### src/rtl/df_ctrl_pkg.sv
// Shared dataflow-controller types: tile loop-nest config, tile descriptor, iterator FSM states.
package df_ctrl_pkg;
  localparam int TP_IDX_W = 16;
  localparam int TP_OFF_W = 32;

  typedef struct packed {
    logic [TP_OFF_W-1:0] x_step;
    logic [TP_OFF_W-1:0] y_step;
    logic [TP_OFF_W-1:0] k_step;
  } PsumsTilePointer;

  typedef struct packed {
    logic [TP_OFF_W-1:0] x_step;
    logic [TP_OFF_W-1:0] y_step;
    logic [TP_OFF_W-1:0] c_step;
  } IfmapsTilePointer;

  typedef struct packed {
    logic [TP_OFF_W-1:0] k_step;
    logic [TP_OFF_W-1:0] c_step;
  } WeightsTilePointer;

  typedef struct packed {
    logic [TP_IDX_W-1:0] x_lim;
    logic [TP_IDX_W-1:0] y_lim;
    logic [TP_IDX_W-1:0] k_lim;
    logic [TP_IDX_W-1:0] c_lim;
    PsumsTilePointer     psums;
    IfmapsTilePointer    ifmaps;
    WeightsTilePointer   weights;
  } TilePointers;

  typedef struct packed {
    logic [TP_OFF_W-1:0] psums_off;
    logic [TP_OFF_W-1:0] ifmaps_off;
    logic [TP_OFF_W-1:0] weights_off;
    logic                first_c;
    logic                last_c;
    logic                last_tile;
  } TileDesc;

  typedef enum logic [1:0] {IDLE, RUN, DONE} iter_state_e;
endpackage

### src/rtl/df_loop_counter.sv
// One loop level: index counter that steps on i_inc and wraps to 0 past i_lim.
module df_loop_counter #(
  parameter int IDX_W = 16
) (
  input  logic             i_clk,
  input  logic             i_rstn,
  input  logic             i_clr,
  input  logic             i_inc,
  input  logic [IDX_W-1:0] i_lim,
  output logic [IDX_W-1:0] o_nxt,
  output logic             o_wrap
);
  logic [IDX_W-1:0] r_idx;
  logic             w_at_lim;

  assign w_at_lim = (r_idx == i_lim);
  assign o_wrap   = i_inc & w_at_lim;

  // o_nxt is the index the level will hold after this edge; the parent uses it for flags
  always_comb begin
    o_nxt = r_idx;
    if (i_clr)      o_nxt = '0;
    else if (i_inc) o_nxt = w_at_lim ? '0 : r_idx + IDX_W'(1);
  end

  always_ff @(posedge i_clk) begin
    if (!i_rstn) r_idx <= '0;
    else         r_idx <= o_nxt;
  end
endmodule

### src/rtl/df_tile_iterator.sv
// Walks the c/x/y/k tile nest (c innermost) and emits one registered descriptor per tile over valid/ready.
module df_tile_iterator
  import df_ctrl_pkg::*;
#(
  parameter int IDX_W = TP_IDX_W,
  parameter int OFF_W = TP_OFF_W
) (
  input  logic             i_clk,
  input  logic             i_rstn,
  input  logic             i_start,
  input  TilePointers      i_cfg,
  output logic             o_busy,
  output logic             o_done,
  output logic             o_tile_valid,
  input  logic             i_tile_ready,
  output logic [OFF_W-1:0] o_psums_off,
  output logic [OFF_W-1:0] o_ifmaps_off,
  output logic [OFF_W-1:0] o_weights_off,
  output logic             o_first_c,
  output logic             o_last_c,
  output logic             o_last_tile
);
  iter_state_e      r_state;
  TilePointers      r_cfg;
  TileDesc          r_desc;
  logic             r_busy, r_done, r_valid;
  // Outer-level bases; r_desc.psums_off doubles as the x-level psums accumulator
  logic [OFF_W-1:0] r_ps_y, r_ps_k, r_if_x, r_if_y, r_wt_k;

  logic             w_start, w_adv;
  logic             w_c_wrap, w_x_wrap, w_y_wrap, w_k_wrap;
  logic [IDX_W-1:0] w_c_nxt, w_x_nxt, w_y_nxt, w_k_nxt;
  logic [OFF_W-1:0] w_ps_x_inc, w_if_x_inc, w_ps_y_inc, w_if_y_inc, w_ps_k_inc, w_wt_k_inc;
  logic             w_last_c_n, w_last_n;

  assign w_start = (r_state == IDLE) & i_start;
  assign w_adv   = (r_state == RUN) & r_valid & i_tile_ready;

  df_loop_counter #(.IDX_W(IDX_W)) u_cnt_c (
    .i_clk(i_clk), .i_rstn(i_rstn), .i_clr(w_start), .i_inc(w_adv),
    .i_lim(r_cfg.c_lim), .o_nxt(w_c_nxt), .o_wrap(w_c_wrap));
  df_loop_counter #(.IDX_W(IDX_W)) u_cnt_x (
    .i_clk(i_clk), .i_rstn(i_rstn), .i_clr(w_start), .i_inc(w_c_wrap),
    .i_lim(r_cfg.x_lim), .o_nxt(w_x_nxt), .o_wrap(w_x_wrap));
  df_loop_counter #(.IDX_W(IDX_W)) u_cnt_y (
    .i_clk(i_clk), .i_rstn(i_rstn), .i_clr(w_start), .i_inc(w_x_wrap),
    .i_lim(r_cfg.y_lim), .o_nxt(w_y_nxt), .o_wrap(w_y_wrap));
  df_loop_counter #(.IDX_W(IDX_W)) u_cnt_k (
    .i_clk(i_clk), .i_rstn(i_rstn), .i_clr(w_start), .i_inc(w_y_wrap),
    .i_lim(r_cfg.k_lim), .o_nxt(w_k_nxt), .o_wrap(w_k_wrap));

  assign w_ps_x_inc = r_desc.psums_off + r_cfg.psums.x_step;
  assign w_if_x_inc = r_if_x + r_cfg.ifmaps.x_step;
  assign w_ps_y_inc = r_ps_y + r_cfg.psums.y_step;
  assign w_if_y_inc = r_if_y + r_cfg.ifmaps.y_step;
  assign w_ps_k_inc = r_ps_k + r_cfg.psums.k_step;
  assign w_wt_k_inc = r_wt_k + r_cfg.weights.k_step;

  assign w_last_c_n = (w_c_nxt == r_cfg.c_lim);
  assign w_last_n   = w_last_c_n & (w_x_nxt == r_cfg.x_lim) &
                      (w_y_nxt == r_cfg.y_lim) & (w_k_nxt == r_cfg.k_lim);

  always_ff @(posedge i_clk) begin
    if (!i_rstn) begin
      r_state <= IDLE;
      r_cfg   <= '0;
      r_desc  <= '0;
      r_busy  <= 1'b0;
      r_done  <= 1'b0;
      r_valid <= 1'b0;
      r_ps_y  <= '0;
      r_ps_k  <= '0;
      r_if_x  <= '0;
      r_if_y  <= '0;
      r_wt_k  <= '0;
    end else begin
      case (r_state)
        IDLE: begin
          r_done <= 1'b0;
          if (i_start) begin
            r_state <= RUN;
            r_cfg   <= i_cfg;
            r_busy  <= 1'b1;
            r_valid <= 1'b1;
            r_ps_y  <= '0;
            r_ps_k  <= '0;
            r_if_x  <= '0;
            r_if_y  <= '0;
            r_wt_k  <= '0;
            r_desc.psums_off   <= '0;
            r_desc.ifmaps_off  <= '0;
            r_desc.weights_off <= '0;
            r_desc.first_c     <= 1'b1;
            r_desc.last_c      <= (i_cfg.c_lim == '0);
            r_desc.last_tile   <= (i_cfg.c_lim == '0) & (i_cfg.x_lim == '0) &
                                  (i_cfg.y_lim == '0) & (i_cfg.k_lim == '0);
          end
        end
        RUN: begin
          if (w_adv) begin
            if (r_desc.last_tile) begin
              r_state <= DONE;
              r_valid <= 1'b0;
              r_busy  <= 1'b0;
              r_done  <= 1'b1;
            end else begin
              r_desc.first_c   <= (w_c_nxt == '0);
              r_desc.last_c    <= w_last_c_n;
              r_desc.last_tile <= w_last_n;
              if (!w_c_wrap) begin
                r_desc.ifmaps_off  <= r_desc.ifmaps_off + r_cfg.ifmaps.c_step;
                r_desc.weights_off <= r_desc.weights_off + r_cfg.weights.c_step;
              end else if (!w_x_wrap) begin
                r_desc.psums_off   <= w_ps_x_inc;
                r_if_x             <= w_if_x_inc;
                r_desc.ifmaps_off  <= w_if_x_inc;
                r_desc.weights_off <= r_wt_k;
              end else if (!w_y_wrap) begin
                r_ps_y             <= w_ps_y_inc;
                r_desc.psums_off   <= w_ps_y_inc;
                r_if_y             <= w_if_y_inc;
                r_if_x             <= w_if_y_inc;
                r_desc.ifmaps_off  <= w_if_y_inc;
                r_desc.weights_off <= r_wt_k;
              end else begin
                // k step: ifmaps has no k term, so it restarts from zero
                r_ps_k             <= w_ps_k_inc;
                r_ps_y             <= w_ps_k_inc;
                r_desc.psums_off   <= w_ps_k_inc;
                r_if_y             <= '0;
                r_if_x             <= '0;
                r_desc.ifmaps_off  <= '0;
                r_wt_k             <= w_wt_k_inc;
                r_desc.weights_off <= w_wt_k_inc;
              end
            end
          end
        end
        DONE: begin
          r_done  <= 1'b0;
          r_state <= IDLE;
        end
        default: r_state <= IDLE;
      endcase
    end
  end

  // k wraps only on the final handshake, when the FSM leaves RUN anyway
  logic w_unused;
  assign w_unused = w_k_wrap;

  assign o_busy        = r_busy;
  assign o_done        = r_done;
  assign o_tile_valid  = r_valid;
  assign o_psums_off   = r_desc.psums_off;
  assign o_ifmaps_off  = r_desc.ifmaps_off;
  assign o_weights_off = r_desc.weights_off;
  assign o_first_c     = r_desc.first_c;
  assign o_last_c      = r_desc.last_c;
  assign o_last_tile   = r_desc.last_tile;
endmodule

### config.mk
export PLATFORM = asap7
export DESIGN_NAME = df_tile_iterator
export DESIGN_NICKNAME = d
export VERILOG_FILES = /design/src/rtl/df_ctrl_pkg.sv /design/src/rtl/df_loop_counter.sv /design/src/rtl/df_tile_iterator.sv
export SDC_FILE = /design/constraint.sdc
export NUM_CORES = 2
export LEC_CHECK = 0
export ABC_AREA = 0
export BUFFER_PORTS_ARGS = -buffer_cell BUFx2_ASAP7_75t_R
export CAP_MARGIN = 10
export CORE_ASPECT_RATIO = 0.6
export CORE_MARGIN = 1.2
export CORE_UTILIZATION = 55
export CORNER = TC
export DETAILED_ROUTE_END_ITERATION = 7
export MAX_ROUTING_LAYER = M5
export PLACE_DENSITY = 0.76
export SLEW_MARGIN = 40
export SYNTH_ARGS = -nofsm -noshare
export SYNTH_HDL_FRONTEND = slang
export SYNTH_SLANG_ARGS = --single-unit
### constraint.sdc
# times in ps, capacitances in fF
create_clock -name i_clk -period 620 [get_ports i_clk]
set_input_delay 93 -clock i_clk [delete_from_list [all_inputs] [get_ports i_clk]]
set_output_delay 93 -clock i_clk [all_outputs]
set_load 5 [all_outputs]
==> flow_summary.toml <==
[route]
detail_route.first_pass.iterations = 4
m3WireLength_microns = 7130
drc = 0
vias = 47600
wire_per_inst_microns = 2.96
wire_length_the_detailed_router_placed_on_m2_microns = 6770
detailedRoute.firstIterationViolations = 1265
vias_per_cell = 8.57
ant_nets = 0
wl_m4_microns = 2110
drt-total-wl_microns = 16400

[critical_path]
critical_path.endpoint_type = "flip-flop"
critical_path.max_fanout = 17
timing.setup.critical_path_class = "flip-flop to flip-flop"
critical_path_launch_point_type = "flip-flop"
crit_path_start = "u_cnt_x.r_idx[9]"
ff2ff_setup_slack_ps = 50
worst_ep_arrival_time_ps = 644
worst_case_reg_to_reg_path_depth = 13
endpoint_of_the_worst_register_to_register_path = "o_last_tile"
worstPathRequired_ps = 694
r2r_start = "u_cnt_x.r_idx[9]"

[yosys]
yosys.area_share.xor_xnor_pct = 15.4
synth_compound_area_share_pct = 21.9
synth_top_flop_cell = "DFFHQNx1_ASAP7_75t_R"
synth_simple_gate_area_share_pct = 23.1
async_flop_share_pct = 0
synth_top_cells_by_area = "DFFHQNx1_ASAP7_75t_R, XOR2x2_ASAP7_75t_R, NAND2x1_ASAP7_75t_R"
yosysMostFrequentCell = "DFFHQNx1_ASAP7_75t_R"
synthDominantCellAreaShare_pct = 29.1
netlist_instances = 5036
ys_seq_elements = 647
synth_comb_area_leader = "simple AND/OR/NAND/NOR gates"
fraction_of_the_mapped_netlist_area_in_adder_cells_pct = 5.17
seq_area_frac_synth_pct = 29.1
ys_top_cells_by_count = "DFFHQNx1_ASAP7_75t_R, NAND2x1_ASAP7_75t_R, XOR2x2_ASAP7_75t_R"
ys.warnings.count = 1
synth_area_per_cell_sq_um = 0.129
yosys.cell_types.count = 47
post_synth_instance_area_sq_um = 649
synth_largest_area_cell = "DFFHQNx1_ASAP7_75t_R"
mappedNetlistNets = 5370

[floorplan]
number_of_primary_i_o_pins = 426
chipHeight_microns = 29.0
rows = 98
core_region_sq_mm = 0.00117
floorplan.die.width_microns = 46.8
floorplan.die_area_sq_mm = 0.00136
starting_density_of_the_core_pct = 55.4

[sta]
fin_tns_setup_ps = 0
timing.clock.skew_ps = 14.8
tightestPinTransition_ps = 202
report.final.setup_viol = 0
layout_min_cycle_time_ps = 570
fmaxAchievable_mhz = 1750
report.final.hold_viol_count = 0
finalMaxSlewViolations = 0
finalCritPeriodShare_pct = 92.0
slew-limit-headroom_pct = 36.9
rsz_0062_raised_after_global_routing = "false"

[place]
port_buffers = 425
gp_congestion = 0.693
dp_hpwl_microns = 12500
placedCellCount = 5484

[grt]
global_route.usage.m2_pct = 36.2
grtUsagem4_pct = 4.49
grt_pass1_wl_microns = 24000
busiest_layer = "M2"
grt_start_max_net_pins = 147
via_count_of_the_first_global_routing_pass = 41500
gr-total-overflow = 0
global_route.usage.total_pct = 18.2
grt_use_m3_pct = 25.4

[clocking]
cts_hold_buffers_added = 0
cts-root-buf = "BUFx16f_ASAP7_75t_R"
clk-insertion-delay-late_ps = 95
tritoncts = "built"
cts-htree-levels = 2
clkSinkCount = 647
cts-root-to-sink-buffers = 3
clk_pin_slew_ps = 19
post-cts-setup-buffer-count = 0
cts_inserted_buffers = 36
ctsResizeCount = 0

[power]
switching_share_of_power_pct = 26.8
internal_power_mw = 2.27
seqPwrFrac_pct = 45.2
vdd_drop_max_uv = 2750
total_power_mw = 3.09
cellPowerDensity_mw_per_mm2 = 4450
power_frac_comb_pct = 18.1
power_switching_mw = 0.829
clock_power_share_pct = 36.7
total_leakage_power_nw = 689

[cells_and_area]
final-instance-count-excl-fill = 5551
postLayoutCoreUtil_pct = 59.3
nets = 5616
synthToLayoutAreaGrowth_pct = 7.10
fillerInstances = 5978
n_antenna_cell = 0
drive_above_1_share_pct = 51.8

[hold_path]
hold_end = "r_cfg[169]"
hold_path_depth = 2
min-delay-start = "i_cfg[169]"
hp-class = "primary input to flip-flop"

[job]
max_cap_viol_count = 0

[run_status]
run_status = "complete, no violations"
## sequential cells by signal, indices dropped and copies added (netlist names)
| register | count |
|---|---|
| u_cnt_y.r_idx | 16 |
| o_ifmaps_off | 32 |
| o_weights_off | 32 |
| r_if_y | 32 |
| r_cfg | 320 |
| r_state | 2 |
| u_cnt_k.r_idx | 16 |
| r_ps_k | 32 |
| o_first_c | 1 |
| o_tile_valid | 1 |
| o_last_tile | 1 |
| r_wt_k | 32 |
| r_if_x | 32 |
| o_done | 1 |
| r_ps_y | 32 |
| o_last_c | 1 |
| u_cnt_x.r_idx | 16 |
| u_cnt_c.r_idx | 16 |
| o_psums_off | 32 |
## critical path, stage by stage (launching register included)
cell and delay [ps]:
DFFHQNx1_ASAP7_75t_R 65, XOR2x2_ASAP7_75t_R 36, OR4x1_ASAP7_75t_R 39, OR5x1_ASAP7_75t_R 47
OR3x1_ASAP7_75t_R 54, OR2x2_ASAP7_75t_R 43, AND2x2_ASAP7_75t_R 38, BUFx3_ASAP7_75t_R 39
NAND2x1_ASAP7_75t_R 26, XNOR2x2_ASAP7_75t_R 28, AND4x1_ASAP7_75t_R 30, AND5x1_ASAP7_75t_R 41
AND5x1_ASAP7_75t_R 40, AO21x2_ASAP7_75t_R 21
## per-stage QoR
step	hold WS, ps	worst slack [ps]	area (sq um)
after floorplan	57.9	53.8	649
after global placement	59.9	38.7	672
after detailed placement	60.3	37.9	673
after CTS	23.2	53.6	693
after global routing	26.3	39.9	695
final	28.6	49.9	695
## area by class of cell
cell class	count	area, sq um	share of cell area [%]
timing repair buffer	492	40.4	5.82
sequential	647	189	27.1
clock buffer	48	18.1	2.60
multi-input combinational	3789	426	61.2
clock inverter	13	1.43	0.205
inverter	316	13.8	1.99
tap	246	7.17	1.03
## power by group through the flow
| stage | Sequential (mW) | Combinational [mW] | Clock [mW] |
|---|---|---|---|
| CTS | 1.40 | 0.550 | 1.14 |
| finish | 1.40 | 0.559 | 1.14 |
| global placement | 1.44 | 0.543 | 0 |
| floorplan | 1.42 | 0.470 | 0 |
| global route | 1.40 | 0.581 | 1.17 |
| detailed placement | 1.44 | 0.548 | 0 |
## cells in the final DEF, fill, tap and decap left out, drive strengths merged, types with 18 or more instances in the layout
master	count
OR4	62
AOI21	25
OR2	239
OAI21	89
AO21	197
OAI22	42
OR3	108
XNOR2	228
AND4	39
INV	328
OA22	18
DFFHQN	647
AO32	57
AND3	132
OA211	386
OR5	26
BUF	540
MAJ	240
XOR2	397
OA21	297
AO22	82
NOR2	118
NAND2	552
AND2	361
## cell families (layout without fill, tap and decap cells)
family,count (synthesis),after routing
XOR/XNOR,625,625
flip-flops,647,647
adder cells (fa/ha/maj),250,250
AO/OA/AOI/OAI,1247,1247
buffers and inverters,600,869
AND/OR/NAND/NOR,1667,1667
## metal layers
| layer | part of all wire (%) | up-vias |
|---|---|---|
| M7 | 0 | - |
| M3 | 43 | 3164 |
| M2 | 41 | 26200 |
| M6 | 0 | 0 |
| M4 | 13 | 429 |
| M1 | - | 17800 |
| M5 | 2.7 | 0 |
## worst max path at each step
stage / slack (ps) / cells after the start / endpoint
after floorplan: 54 / 16 / o_last_tile
after global placement: 39 / 13 / o_last_tile
after detailed placement: 38 / 13 / o_last_tile
after CTS: 54 / 12 / o_last_tile
after global routing: 40 / 12 / o_last_tile
final: 50 / 13 / o_last_tile
Note: power is estimated with default switching activity, not from simulation.
